`src/rtl/pixel_pkg.sv`:
```
// Shared widths, frame size, opcode and payload/state types for the pixel output path.
package pixel_pkg;

  localparam int unsigned DATA_W       = 8;
  localparam int unsigned ADDR_W       = 19;
  localparam int unsigned FRAME_PIXELS = 304200;

  localparam logic [4:0] OP_GP = 5'd10;

  typedef struct packed {
    logic [ADDR_W-1:0] addr;
    logic [DATA_W-1:0] data;
  } pix_entry_t;

  typedef enum logic [1:0] {
    RUN   = 2'd0,
    DRAIN = 2'd1,
    DONE  = 2'd2
  } flush_state_t;

endpackage

```
`src/rtl/sync_fifo.sv`:
```
// Single-clock FIFO with registered storage; head is read straight from the array, no fall-through.
module sync_fifo #(
  parameter int unsigned WIDTH = 8,
  parameter int unsigned DEPTH = 16,
  localparam int unsigned AW   = $clog2(DEPTH),
  localparam int unsigned PW   = AW + 1
) (
  input  logic             clk,
  input  logic             rst_n,
  input  logic             push,
  input  logic [WIDTH-1:0] wdata,
  input  logic             pop,
  output logic [WIDTH-1:0] rdata,
  output logic             full,
  output logic             empty,
  output logic [PW-1:0]    count
);

  logic [WIDTH-1:0] mem_q [DEPTH];
  logic [WIDTH-1:0] mem_d [DEPTH];
  logic [PW-1:0]    wr_ptr_q, wr_ptr_d;
  logic [PW-1:0]    rd_ptr_q, rd_ptr_d;

  // Extra pointer MSB distinguishes full from empty when the indices match.
  assign empty = (wr_ptr_q == rd_ptr_q);
  assign full  = (wr_ptr_q[AW] != rd_ptr_q[AW]) && (wr_ptr_q[AW-1:0] == rd_ptr_q[AW-1:0]);
  assign count = wr_ptr_q - rd_ptr_q;
  assign rdata = mem_q[rd_ptr_q[AW-1:0]];

  always_comb begin
    mem_d    = mem_q;
    wr_ptr_d = wr_ptr_q;
    rd_ptr_d = rd_ptr_q;
    if (push && !full) begin
      mem_d[wr_ptr_q[AW-1:0]] = wdata;
      wr_ptr_d                = wr_ptr_q + PW'(1);
    end
    if (pop && !empty) begin
      rd_ptr_d = rd_ptr_q + PW'(1);
    end
  end

  always_ff @(posedge clk or negedge rst_n) begin
    if (!rst_n) begin
      mem_q    <= '{default: '0};
      wr_ptr_q <= '0;
      rd_ptr_q <= '0;
    end else begin
      mem_q    <= mem_d;
      wr_ptr_q <= wr_ptr_d;
      rd_ptr_q <= rd_ptr_d;
    end
  end

endmodule

```
`src/rtl/pixel_out_buffer.sv`:
```
// Buffers GP pixel stores from MEM as {address, pixel} pairs and streams them to the image sink;
// owns the frame address counter, the flush sequence, the done pulses and the sticky overflow flag.
module pixel_out_buffer
  import pixel_pkg::DATA_W, pixel_pkg::ADDR_W, pixel_pkg::pix_entry_t,
         pixel_pkg::flush_state_t, pixel_pkg::RUN, pixel_pkg::DRAIN, pixel_pkg::DONE;
#(
  parameter int unsigned FRAME_PIXELS = pixel_pkg::FRAME_PIXELS,
  parameter int unsigned DEPTH        = 16
) (
  input  logic              clk,
  input  logic              rst,
  input  logic              PixWrEn,
  input  logic [DATA_W-1:0] PixData,
  input  logic              FlushReq,
  input  logic              OutReady,
  output logic              OutValid,
  output logic [DATA_W-1:0] OutData,
  output logic [ADDR_W-1:0] OutAddr,
  output logic              Stall,
  output logic              FrameDone,
  output logic              FlushDone,
  output logic              Overflow
);

  localparam int unsigned PTR_W = $clog2(DEPTH) + 1;

  pix_entry_t       wr_entry, rd_entry;
  logic             push, pop, full, empty;
  logic [PTR_W-1:0] count;

  flush_state_t      state_q, state_d;
  logic [ADDR_W-1:0] wr_addr_q, wr_addr_d;
  logic              frame_done_q, frame_done_d;
  logic              flush_done_q, flush_done_d;
  logic              overflow_q, overflow_d;

  assign Stall    = full || (state_q != RUN);
  assign push     = PixWrEn && !Stall;
  assign OutValid = !empty;
  assign pop      = OutValid && OutReady;
  assign wr_entry = '{addr: wr_addr_q, data: PixData};

  assign OutData   = rd_entry.data;
  assign OutAddr   = rd_entry.addr;
  assign FrameDone = frame_done_q;
  assign FlushDone = flush_done_q;
  assign Overflow  = overflow_q;

  sync_fifo #(
    .WIDTH ($bits(pix_entry_t)),
    .DEPTH (DEPTH)
  ) u_fifo (
    .clk   (clk),
    .rst_n (rst),
    .push  (push),
    .wdata (wr_entry),
    .pop   (pop),
    .rdata (rd_entry),
    .full  (full),
    .empty (empty),
    .count (count)
  );

  // Flush sequencing, frame address counter and status flags.
  always_comb begin
    state_d      = state_q;
    wr_addr_d    = wr_addr_q;
    flush_done_d = 1'b0;
    frame_done_d = pop && (rd_entry.addr == ADDR_W'(FRAME_PIXELS - 1));
    overflow_d   = overflow_q || (PixWrEn && Stall);

    if (push) begin
      wr_addr_d = (wr_addr_q == ADDR_W'(FRAME_PIXELS - 1)) ? '0 : wr_addr_q + ADDR_W'(1);
    end

    case (state_q)
      RUN: begin
        if (FlushReq) state_d = DRAIN;
      end
      DRAIN: begin
        if (count == '0) begin
          state_d      = DONE;
          flush_done_d = 1'b1;
        end
      end
      DONE: begin
        state_d   = RUN;
        wr_addr_d = '0;
      end
      default: state_d = RUN;
    endcase
  end

  always_ff @(posedge clk or negedge rst) begin
    if (!rst) begin
      state_q      <= RUN;
      wr_addr_q    <= '0;
      frame_done_q <= 1'b0;
      flush_done_q <= 1'b0;
      overflow_q   <= 1'b0;
    end else begin
      state_q      <= state_d;
      wr_addr_q    <= wr_addr_d;
      frame_done_q <= frame_done_d;
      flush_done_q <= flush_done_d;
      overflow_q   <= overflow_d;
    end
  end

endmodule

```
`config.mk`:
```
export PLATFORM = asap7
export DESIGN_NAME = pixel_out_buffer
export DESIGN_NICKNAME = d
export VERILOG_FILES = /design/src/rtl/pixel_pkg.sv /design/src/rtl/sync_fifo.sv /design/src/rtl/pixel_out_buffer.sv
export SDC_FILE = /design/constraint.sdc
export NUM_CORES = 1
export LEC_CHECK = 0
export ABC_CLOCK_PERIOD_IN_PS = 771
export BUFFER_PORTS_ARGS = -buffer_cell BUFx4_ASAP7_75t_R
export CAP_MARGIN = 40
export CORE_UTILIZATION = 30
export CORNER = WC
export DETAILED_ROUTE_END_ITERATION = 6
export MAX_ROUTING_LAYER = M5
export PLACE_DENSITY = 0.5
export SYNTH_ARGS = -nofsm -noshare
export SYNTH_HDL_FRONTEND = slang
export SYNTH_HIERARCHICAL = 1
export SYNTH_MINIMUM_KEEP_SIZE = 0
export SYNTH_SLANG_ARGS = --single-unit
```
`constraint.sdc`:
```
# times in ps, capacitances in fF
create_clock -name clk -period 771 [get_ports clk]
set_input_delay 38.55 -clock clk [delete_from_list [all_inputs] [get_ports clk]]
set_output_delay 38.55 -clock clk [all_outputs]
set_load 2 [all_outputs]
```
# After elaboration in Yosys (flattened, before gate mapping)
# Index checks and enable logic that the tools add are counted.
# W data, S select, Z words.
[totals]
reg_bits = 466
[op_classes]
add_sub_neg = 4
n_lt_le_gt_ge = 3
eq_ne = 9
muxes = 14
bitwise = 2
n_reduce_logical = 18
[op_table]
columns = ["operator", "count"]
rows = [
  ["$bwmux W432", 1],
  ["$bmux W27 S4", 1],
  ["$demux W27 S4", 1],
  ["$mux W27", 3],
  ["$mux W19", 3],
  ["$eq A19 B19 Y1 const B", 2],
  ["$add A19 B1 Y19 const B", 1],
  ["$add A5 B1 Y5 const B", 2],
  ["$ge A5 B5 Y1 const B", 2],
  ["$not A4 Y5", 2],
  ["$logic_and A1 B1 Y1", 8],
  ["$eq A5 B5 Y1", 1],
  ["$logic_not A5 Y1", 1],
  ["$lt A5 B1 Y1 const B", 1],
  ["$sub A5 B5 Y5", 1],
  ["$eq A4 B4 Y1", 1],
  ["$mux W2", 2],
  ["$ne A2 B2 Y1 const B", 2],
  ["$pmux W2 S2", 1],
  ["$reduce_bool A2 Y1", 2],
  ["$logic_not A1 Y1", 3],
  ["$eq A2 B1 Y1 const B", 1],
  ["$eq A2 B2 Y1 const B", 1],
  ["$logic_not A2 Y1", 1],
  ["4 further kinds", 6],
]

# Longest topological paths before layout
# Gate-level depths: netlist of the first run.
[logic_depth]
word_depth = 7
ltp_mapped = 16

# By module
# Netlist of the first run, hierarchy kept.
[by_module_without_submodules]
columns = ["module", "n_inst", "cells_each", "area_per_inst_um2"]
rows = [
  ["sync_fifo", 1, 2332, 347.004],
  ["pixel_out_buffer", 1, 168, 22.001],
]

# Worst setup path before layout of the first run
# Ideal clock, no wire load.
[synth_timing]
path_type = "register to register"
start = "reg u_fifo.wr_ptr_q[1]"
end = "reg u_fifo/mem_q[86] (netlist name)"
setup_ps = 34.2
arrival_time_ps = 801.0
t_required_ps = 736.8
slack_ps = -64.3
path_stages_with_launch = 17
path_buffers = 7
synth_period_minus_slack_ps = 835.3
path_cell_list = "DFFASRHQNx1 BUFx3 XOR2x2 OR5x2 BUFx6f BUFx3 BUFx2 INVx1 OR3x1 INVx1 BUFx2 BUFx2 AND4x1 NAND2x2 BUFx2 NAND2x1 OA21x2"
[synth_between]
elab_chain_len = 6
elab_cells_between_ends = 14
cone_classes = "2 x order compare; 1 x eq/ne; 3 x mux; 1 x bitwise; 7 x reduce/logical"
[synth_rtl]
columns = ["element", "line", "text"]
rows = [
  ["from (decl)", "sync_fifo.sv:21", "logic [PW-1:0] wr_ptr_q, wr_ptr_d;"],
  ["from (signal assigned)", "sync_fifo.sv:50", "wr_ptr_q <= wr_ptr_d;"],
  ["$eq A4 B4 Y1", "sync_fifo.sv:26", "assign full = (wr_ptr_q[AW] != rd_ptr_q[AW]) && (wr_ptr_q[AW-1:0] == rd_ptr_q[AW-1:0]);"],
  ["$logic_and A1 B1 Y1", "sync_fifo.sv:26", ""],
  ["named net full", "pixel_out_buffer.sv:28", "logic push, pop, full, empty;"],
  ["$logic_or A1 B1 Y1", "pixel_out_buffer.sv:37", "assign Stall = full || (state_q != RUN);"],
  ["$logic_not A1 Y1", "pixel_out_buffer.sv:38", "assign push = PixWrEn && !Stall;"],
  ["$logic_and A1 B1 Y1", "pixel_out_buffer.sv:38", ""],
  ["named net push", "pixel_out_buffer.sv:28", ""],
  ["$logic_and A1 B1 Y1", "sync_fifo.sv:34", "if (push && !full) begin"],
  ["to (signal assigned)", "sync_fifo.sv:49", "mem_q <= mem_d;"],
  ["to (decl)", "sync_fifo.sv:19", "logic [WIDTH-1:0] mem_q [DEPTH];"],
]
# The timed path passes the listed nets, and every way through them passes these cells.
# A chain may end at the register's enable or synchronous reset.

# Worst setup path in the final report of the first run
[layout_timing]
start = "reg u_fifo.rd_ptr_q[2]"
end = "out OutAddr[2]"
[layout_between]
elab_chain_len = 4
[layout_rtl]
columns = ["element", "line", "text"]
rows = [
  ["from (decl)", "sync_fifo.sv:22", "logic [PW-1:0] rd_ptr_q, rd_ptr_d;"],
  ["from (signal assigned)", "sync_fifo.sv:51", "rd_ptr_q <= rd_ptr_d;"],
  ["$not A4 Y5 (not written as such)", "sync_fifo.sv:28", "assign rdata = mem_q[rd_ptr_q[AW-1:0]];"],
  ["$bmux W27 S4", "sync_fifo.sv:28", ""],
  ["$mux W27 (not written as such) (2 in series)", "sync_fifo.sv:28", ""],
  ["to (decl)", "pixel_out_buffer.sv:18", "output logic [ADDR_W-1:0] OutAddr,"],
]
# Every way passes these cells. The select of a mux whose other input is x is not followed.

==> flow_summary.yaml, run 1 <==
status:
  outcome: "finished, final reports clean"
synth:
  ys_types: 40
  yosysSeqAreaShare: 0.479
  synth_warnings: 33
  ys_seq_elements: 466
  yosys.area.top_type: "DFFASRHQNx1"
  async_flop_share: 1.00
  syn_inst: 2500
  synth_top_area_frac: 0.479
  synth-main-ff-cell: "DFFASRHQNx1"
  synth.area.top_cells: "DFFASRHQNx1 (48%), AO21x2 (8.0%), NAND2x1 (7.4%)"
  synth.avg_cell_area_sq_um: 0.148
  synthesis.area_sq_um: 369
sta:
  tightest_slew_ps: 260
  setup_viol: 0
  timing.final.ws_setup_ps: 13.8
  final-max-slew-violation-count: 0
  rsz0062_at_grt: "true"
  finalCritPeriodShare: 0.982
  slew-limit-headroom: 0.188
  hold_viol: 0
  skew_ps: 21.5
  min_period_ps: 757
  max_freq_ghz: 1.32
critical_path:
  cp.required_ps: 732
  critPathLaunch: "u_fifo/rd_ptr_q[2]$_DFFE_PN0P_"
  crit_path_end_kind: "output pin"
  reg2reg_depth: 11
  r2r-start: "u_fifo/rd_ptr_q[1]$_DFFE_PN0P_"
  criticalPathCategory: "flip-flop to output pin"
  cp.arrival_ps: 719
  rrSetupSlack_ps: 67
  crit_end: "OutAddr[2]"
  rr_endpoint: "state_q[0]$_DFFE_PN0P_"
  worst_setup_path_start_kind: "flip-flop"
  cp_max_fo: 17
clock_network:
  clk_pin_slew_ps: 26
  clk_latency_ps: 155
  tritoncts: "done"
  cts_made_buffers: 29
  cts_max_level: 1
  cts_root_buf: "BUFx8"
  cts_setup_buffers: 0
  cts_sinks: 466
  clock_path_buffers: 3
cells_and_area:
  finalNetCount: 2956
  areaGrowthSynthToFinish_pct: 9.83
  fin_area_sq_um: 405
  drive_gt1_frac: 0.313
  utilization: 0.333
  n_antenna_cell: 0
  fillers: 5791
detailed_routing:
  wl_microns: 9850
  wire_per_inst_microns: 3.00
  wl_m4_microns: 658
  wl_m2_microns: 4370
  viasPerCell: 7.63
  route.m3.wl_microns: 4700
  drt_iter0_drc: 707
  drt-pass1-iter-count: 4
  antenna_left: 0
  drc_errors: 0
  route.vias.total: 25100
place:
  hpwl_microns: 5980
  gp_congestion: 0.603
  port_buffers: 44
  place_ws_ps: 79.8
  placed_area_sq_um: 390
floorplanning:
  start_util: 0.303
  fp.dieH_microns: 37.1
  die_area_sq_um: 1370
  rows: 129
  core_sq_um: 1220
  die_w_microns: 37.1
  io_pins: 45
pwr:
  swShare: 0.362
  p_int_mw: 1.57
  max-vdd-ir-drop_uv: 2190
  pwr-share-clk: 0.183
  leakage_nw: 3960
  p_total_mw: 2.46
  power_density_nw_per_um2: 6080
  switchingPower_uw: 891
  combPwrFrac: 0.463
  sequentialPowerShare: 0.354
grt:
  track_usage: 0.108
  grt_first_pass_wirelength_microns: 14100
  grt_pass1_vias: 20900
  grt_max_degree: 84
  grt.overflow.total: 0
hold_path:
  hp-class: "input port to flip-flop"
run:
  cap_violations: 0
==> final cells by class <==
class | instances | area, sq um | share of cell area
clock buffer | 45 | 11.2 | 0.0276
clock inverter | 9 | 0.773 | 0.00191
inverter | 211 | 9.29 | 0.0229
multi-input combinational | 1599 | 162 | 0.398
sequential | 466 | 177 | 0.436
tap | 323 | 9.42 | 0.0232
tie | 466 | 20.4 | 0.0503
timing repair buffer | 168 | 16.1 | 0.0397
==> worst max-delay path, stage by stage (launching register included) <==
cell         delay (ps)
DFFASRHQNx1         112
BUFx3                74
AND2x2               97
BUFx2                73
AO33x2               66
OA21x2               37
AO21x1               49
BUFx4                53
==> cells in the mapped netlist, types with 6 or more instances <==
cell type / instances
DFFASRHQNx1: 466
NAND2x1: 313
AO21x2: 288
NOR2x1: 254
INVx1: 211
OA211x2: 153
BUFx2: 137
AO21x1: 123
OA21x2: 94
AND3x1: 85
NOR2x2: 80
OR3x1: 42
BUFx6f: 33
BUFx3: 29
OR4x1: 27
AO32x1: 26
AND2x2: 19
XNOR2x2: 16
OA33x2: 15
AND4x1: 12
AO33x2: 12
BUFx12f: 12
BUFx4f: 11
OR5x1: 6
XOR2x2: 6
==> placed cells by master (no fill, tap or decap), types with 15 or more instances in the layout <==
cell / n
INVx1: 209
BUFx6f: 18
DFFASRHQNx1: 466
OR4x1: 27
AO21x2: 288
OR3x1: 42
AND3x1: 82
NOR2x2: 81
AO32x1: 26
NOR2x1: 253
NAND2x1: 311
BUFx2: 77
XNOR2x2: 16
BUFx3: 19
TIEHIx1: 466
AO21x1: 123
OA21x2: 94
OA211x2: 153
OA33x2: 15
BUFx16f: 26
AND2x2: 19
BUFx4: 44
==> worst min-delay path by stage <==
stage | startpoint | endpoint | slack [ps] | depth (start not counted)
2_1_floorplan | rst | FlushDone$_DFF_PN0_ | 10 | 0
3_3_place_gp | rst | u_fifo/mem_q[1]$_DFFE_PN0P_ | 61 | 1
3_5_place_dp | rst | u_fifo/mem_q[1]$_DFFE_PN0P_ | 62 | 1
4_1_cts | PixData[6] | u_fifo/mem_q[330]$_DFFE_PN0P_ | 5 | 5
5_1_grt | PixData[6] | u_fifo/mem_q[330]$_DFFE_PN0P_ | 4 | 5
6_report | PixData[6] | u_fifo/mem_q[330]$_DFFE_PN0P_ | 14 | 5
==> power by group through the flow <==
stage | Combinational (mW) | Sequential (mW) | Clock, mW
after floorplan | 0.910 | 0.867 | 0
after global placement | 1.14 | 0.884 | 0
after detailed placement | 1.14 | 0.881 | 0
after CTS | 1.15 | 0.872 | 0.457
after global routing | 1.20 | 0.882 | 0.473
final | 1.14 | 0.872 | 0.452
==> timing repair <==
action                     in CTS  in global routing
hold endpoints to repair      214                  0
setup endpoints to repair       7                 10
hold buffers                   33                  0
==> routing by layer <==
layer / global-route usage / part of all wire / up-vias
M1: - / - / 8751
M4: 0.0117 / 0.067 / 88
M5: 0.00888 / 0.013 / 0
M6: - / 0 / 0
M3: 0.164 / 0.48 / 1121
M7: - / 0 / -
M2: 0.222 / 0.44 / 15100
==> kinds of logic after synthesis <==
| family | after synthesis | synth area share |
|---|---|---|
| AOI/OAI and AO/OA | 719 | 0.205 |
| xor gates and xnor gates | 23 | 0.0100 |
| adders and majority gates | 4 | 0.00182 |
| buffers and inverters | 433 | 0.0840 |
| DFF | 466 | 0.479 |
| other | 2 | 0.000237 |
| and+or+nand+nor | 853 | 0.220 |
==> through the flow <==
stage	setup TNS (ps)	cells	hold WS, ps
floorplan	0	2964	10.3
global placement	0	3201	60.6
detailed placement	0	3201	61.7
finish	0	3287	13.9
CTS	0	3288	4.81
global route	-8.10	3287	4.48
==> sequential cells by signal (all words and copies together) (netlist names) <==
signal,cells
u_fifo/mem_q,432
wr_addr_q,19
u_fifo/rd_ptr_q,5
u_fifo/wr_ptr_q,5
state_q,2
FlushDone,1
FrameDone,1
Overflow,1
Power figures use the tool's default switching activity.
==> inputs of run 2 (changes only) <==
- ABC_CLOCK_PERIOD_IN_PS: 771 -> 660
- MAX_ROUTING_LAYER: M5 -> not set
- clock period: 771 -> 660 ps (I/O delays scaled with it)
==> run 2 against run 1 <==
  * The flow now finishes with violations (negative setup slack)
  * Setup slack worse by 27 ps
  * First-iteration DRC count shrank 1.4%
  * Critical endpoint is now OutAddr[4]
  * Highest routed layer unchanged
  * Final area is 6.3% higher
  * Via count up 3.2%
  * Sequential share of layout area is 2.6 points lower
  * Worst hold slack got worse by 6.5 ps
  * Global-route usage shrank 2.4 points
  * Cell count rose by 2.9%
  * Critical path depth up 1
  * Flip-flop and latch count unchanged
  * Clock-buffer cell count is 4 higher
  * Non-clock buffer count increased by 95
==> flow_summary.yaml, run 2 (synthesis results as in run 1) <==
sta:
  hold-worst-slack_ps: 7.46
  max_freq_ghz: 1.49
  tightest_slew_ps: 250
  timing.final.ws_setup_ps: -12.8
  skew_ps: 19.5
  hold_viol: 0
  finalCritPeriodShare: 1.02
  rsz0062_at_grt: "true"
  setup_viol: 10
  min_period_ps: 673
  slew-limit-headroom: 0.220
  fin_tns_setup_ps: -65.3
  final-max-slew-violation-count: 0
cells_and_area:
  final_cell_count_no_fill: 3383
  top_register: "u_fifo/mem_q"
  multi_input_area_sq_um: 171
  areaGrowthSynthToFinish_pct: 16.7
  drive_gt1_frac: 0.386
  largest_register_ffs: 432
  fillers: 5795
  regArea_sq_um: 177
  finalNetCount: 3053
  final_cell_mix: "DFFASRHQNx1 (466), TIEHIx1 (466), NAND2x1 (310)"
  n_antenna_cell: 0
  largestRegisters: "u_fifo/mem_q x432, wr_addr_q x19"
  fin_area_sq_um: 431
critical_path:
  cpLargestDelayFamily: "buffers and inverters"
  worst_setup_path_start_kind: "flip-flop"
  path_cells: "BUFx6f -> INVx11 -> BUFx6f -> OA211x2 -> OA33x2 -> AND3x2 -> BUFx2 -> BUFx4"
  cpPeakStageDelay_ps: 105
  criticalPathCategory: "flip-flop to output pin"
  rrSetupSlack_ps: 1
  rr_endpoint: "FrameDone$_DFF_PN0_"
  crit_top_cell: "BUFx6f"
  cp.required_ps: 627
  reg2reg_depth: 12
  cp.arrival_ps: 640
  crit_path_end_kind: "output pin"
  cp_max_fo: 23
  cp.buffers_inverters: 5
  r2r-start: "u_fifo/rd_ptr_q[1]$_DFFE_PN0P_"
  slowest_stage: "DFFASRHQNx1"
floorplanning:
  rows: 129
  start_util: 0.303
  io_pins: 45
  fp.dieH_microns: 37.1
  core_sq_um: 1220
  die_w_microns: 37.1
  die_area_sq_um: 1370
pwr:
  pwr-share-clk: 0.176
  swShare: 0.357
  power_density_nw_per_um2: 7360
  switchingPower_mw: 1.13
  leakage_nw: 4510
  p_int_mw: 2.03
  max-vdd-ir-drop_uv: 3040
  sequentialPowerShare: 0.328
  combPwrFrac: 0.497
grt:
  grt.overflow.total: 0
  grt_pass1_vias: 21400
  track_usage: 0.0849
  grt_first_pass_wirelength_microns: 14300
  grt_max_degree: 81
place:
  place_ws_ps: 10.9
  placed_area_sq_um: 405
  port_buffers: 44
  gp_congestion: 0.557
  dp_cells: 3256
  hpwl_microns: 6290
status:
  violations: "negative setup slack"
  outcome: "finished with violations"
hold_path:
  hp-class: "input port to asynchronous set/reset pin"
clock_network:
  clock_path_buffers: 3
  clk_latency_ps: 154
  tritoncts: "done"
  cts_made_buffers: 30
  cts_sinks: 466
  cts_root_buf: "BUFx8"
  cts_max_level: 1
  clk_pin_slew_ps: 26
detailed_routing:
  drt-pass1-iter-count: 4
  drt_iter0_drc: 697
  viasPerCell: 7.65
  route.vias.total: 25900
  wire_per_inst_microns: 3.03
  wl_microns: 10200
  antenna_left: 0
  drc_errors: 0
run:
  cap_violations: 0
run 2: cell types whose count changed in the layout (fill, tap and decap cells not counted), moves of 7 or more:
cell     before  now
AND3x1       82   72
BUFx10        6   16
BUFx12f       0   18
BUFx2        77   89
BUFx3        19   29
BUFx4        44   37
BUFx4f        0   14
BUFx6f       18   49
NOR2x1      253  117
NOR2x2       81  217
run 2: through the flow:
step                       util  total power, mW
after detailed placement  0.332             2.46
after global placement    0.332             2.46
after CTS                 0.350             3.11
after global routing      0.353             3.28
final                     0.353             3.17
after floorplan               -             2.13
run 2: power groups by stage:
stage	clock [mW]	combinational [mW]	sequential, mW
after global routing	0.586	1.64	1.05
final	0.557	1.58	1.04
after floorplan	0	1.10	1.04
after detailed placement	0	1.40	1.05
after CTS	0.565	1.51	1.04
after global placement	0	1.40	1.05
run 2: layout make-up:
type                    instances  share of cell area
inverters                     211              0.0220
well taps                     323              0.0219
flip-flops and latches        466               0.410
repair buffers                263              0.0720
tie cells                     466              0.0473
repair inverters                1            0.000203
multi-input cells            1599               0.396
clock buffers                  49              0.0287
clock inverters                 5             0.00169
run 2: how the worst max path moves through the flow:
stage	start	endpoint	cells after the start
detailed placement	u_fifo/rd_ptr_q[1]$_DFFE_PN0P_	FrameDone$_DFF_PN0_	10
finish	u_fifo/rd_ptr_q[0]$_DFFE_PN0P_	OutAddr[4]	8
global placement	u_fifo/rd_ptr_q[1]$_DFFE_PN0P_	FrameDone$_DFF_PN0_	10
floorplan	u_fifo/wr_ptr_q[1]$_DFFE_PN0P_	u_fifo/mem_q[25]$_DFFE_PN0P_	16
CTS	u_fifo/rd_ptr_q[1]$_DFFE_PN0P_	OutAddr[17]	8
global route	u_fifo/rd_ptr_q[1]$_DFFE_PN0P_	OutAddr[17]	8
run 2: worst register-to-register path, delay by kind of cell (launching register included):
| kind | cells | stage delay, ps |
|---|---|---|
| AO/OA/AOI/OAI | 2 | 115 |
| buffers and inverters | 5 | 174 |
| flip-flops | 1 | 100 |
| AND/OR/NAND/NOR | 5 | 240 |
run 2: metal layers:
layer  routed length (microns)  up-vias  global-route usage
M7                           0        -                   0
M6                           0        0                   0
M5                         162        0              0.0106
M4                         763      108              0.0142
M3                        4930     1262               0.170
M2                        4380    15600               0.220
M1                           -     8945                   -
run 2: repair_timing:
| item | in CTS | in global routing |
|---|---|---|
| cloned | 9 | 9 |
| pin swaps | 2 | 11 |
| hold buffers | 30 | 0 |
| endpoints found under the hold margin | 494 | 0 |
| setup buffers | 22 | 10 |
| endpoints found under the setup margin | 27 | 88 |
==> inputs of run 3 (changes only) <==
- PLACE_DENSITY: 0.5 -> not set
- PLACE_DENSITY_LB_ADDON: not set -> 0.08
==> run 3 against run 2 <==
  * The flow still finishes with violations (negative setup slack)
  * Non-clock buffer count increased by 16
  * Wire length increased by 10%
  * Die area unchanged
  * Fmax increased by 1.9%
  * Clock-buffer cell count increased by 3
  * Global-route usage increased by 0.94 points
  * Worst hold slack improved by 5.3 ps
  * Clock skew decreased by 1.2 ps
  * Setup slack improved by 13 ps
  * Cell count increased by 0.53%
  * Core utilization increased by 0.21 points
  * First-iteration DRC count increased by 5.9%
  * Highest routed layer unchanged
==> flow_summary.yaml, run 3 (synthesis results as in run 1) <==
status:
  outcome: "finished with violations"
  violations: "negative setup slack"
detailed_routing:
  antenna_left: 0
  route.vias.total: 26500
  wire_per_inst_microns: 3.33
  drt-pass1-iter-count: 4
  wl_microns: 11300
  viasPerCell: 7.80
  drt_iter0_drc: 738
  drc_errors: 0
grt:
  track_usage: 0.0943
  grt_first_pass_wirelength_microns: 15700
  grt.overflow.total: 0
  grt_max_degree: 79
  grt_pass1_vias: 22800
pwr:
  leakage_nw: 4610
  p_total_mw: 3.18
  power_density_nw_per_um2: 7340
  max-vdd-ir-drop_uv: 2210
floorplanning:
  core_sq_um: 1220
  io_pins: 45
  fp.dieH_microns: 37.1
  start_util: 0.303
  rows: 129
  die_area_sq_um: 1370
  die_w_microns: 37.1
critical_path:
  worst_setup_path_start_kind: "flip-flop"
  cp.arrival_ps: 772
  cp.required_ps: 772
  criticalPathCategory: "flip-flop to flip-flop"
  cp_max_fo: 6
  crit_path_end_kind: "flip-flop"
cells_and_area:
  largest_register_ffs: 432
  top_register: "u_fifo/mem_q"
  largestRegisters: "u_fifo/mem_q x432, wr_addr_q x19"
  n_antenna_cell: 0
  drive_gt1_frac: 0.391
  areaGrowthSynthToFinish_pct: 17.4
  final_cell_mix: "DFFASRHQNx1 (466), TIEHIx1 (466), NAND2x1 (304)"
  finalNetCount: 3070
clock_network:
  cts_max_level: 1
  clk_latency_ps: 154
  clk_pin_slew_ps: 23
  cts_sinks: 466
  cts_root_buf: "BUFx8"
  clock_path_buffers: 3
  tritoncts: "done"
  cts_made_buffers: 31
sta:
  hold_viol: 0
  timing.final.ws_setup_ps: -0.148
  min_period_ps: 660
  slew-limit-headroom: 0.178
  rsz0062_at_grt: "true"
  finalCritPeriodShare: 1.00
  final-max-slew-violation-count: 0
  tightest_slew_ps: 263
  max_freq_ghz: 1.51
  skew_ps: 18.3
  setup_viol: 1
hold_path:
  hp-class: "input port to flip-flop"
place:
  place_ws_ps: -31.9
  gp_congestion: 0.558
  port_buffers: 44
  hpwl_microns: 6940
run:
  cap_violations: 0
-- run 3: path summary, 6_finish.rpt --
check                                                 to                      startpoint  cells past startpoint  slack (ps)
hold reg to reg            u_fifo/mem_q[328]$_DFFE_PN0P_   u_fifo/mem_q[328]$_DFFE_PN0P_                      2         100
min in group asynchronous    u_fifo/mem_q[4]$_DFFE_PN0P_                             rst                      5          14
setup reg to reg           u_fifo/mem_q[419]$_DFFE_PN0P_  u_fifo/rd_ptr_q[0]$_DFFE_PN0P_                     14        -0.1
setup / recovery           u_fifo/mem_q[419]$_DFFE_PN0P_  u_fifo/rd_ptr_q[0]$_DFFE_PN0P_                     14        -0.1
hold / removal              u_fifo/mem_q[61]$_DFFE_PN0P_                      PixData[7]                      4          13
max in group asynchronous   u_fifo/mem_q[13]$_DFFE_PN0P_                             rst                      6         499
-- run 3: metrics by stage --
stage	setup TNS [ps]	hold WS [ps]	utilization	std cells	cell area, sq um
after detailed placement	-185	55.3	0.333	3270	406
final	-0.148	12.7	0.355	3401	433
after global routing	-186	7.62	0.355	3401	433
after floorplan	-11973	4.75	-	2964	403
after CTS	-93.1	2.39	0.351	3382	428
after global placement	-79.5	56.9	0.333	3270	406
-- run 3: repair_timing --
| item | in CTS | in global routing |
|---|---|---|
| setup endpoints to repair | 62 | 96 |
| pin swaps | 3 | 17 |
| cloned | 9 | 9 |
| hold buffers | 29 | 0 |
| setup buffers | 20 | 13 |
| endpoints found under the hold margin | 266 | 0 |
-- run 3: final cells by class --
type / count / area (sq um)
Timing Repair Buffer: 279 / 32.9
Sequential cell: 466 / 177
Tap cell: 323 / 9.42
Clock inverter: 4 / 0.350
Inverter: 211 / 9.43
Timing Repair inverter: 1 / 0.0875
Tie cell: 466 / 20.4
Clock buffer: 52 / 12.9
Fill cell: 5821 / 786
Multi-Input combinational cell: 1599 / 171
-- run 3: report_power, final --
part           switching, mW  internal (mW)
Clock                  0.250          0.322
Sequential             0.173          0.870
Combinational          0.717          0.844
Total                   1.14           2.04
-- run 3: layer usage --
metal	GRT usage	wire, microns	share of wire
M7	0	0	0
M6	0	0	0
M5	0.00903	120	0.011
M4	0.0170	825	0.073
M3	0.190	5440	0.48
M2	0.244	4920	0.43
-- run 3: critical path: stages, from the launching register on --
cell         delay [ps]
DFFASRHQNx1          93
BUFx6f               46
BUFx12f              38
XOR2x2               54
OR5x2                38
INVx3                13
OR3x1                53
INVx2                27
BUFx6f               34
AND5x2               50
NAND2x2              34
BUFx6f               44
BUFx12f              28
NAND2x2              20
OA21x2               34
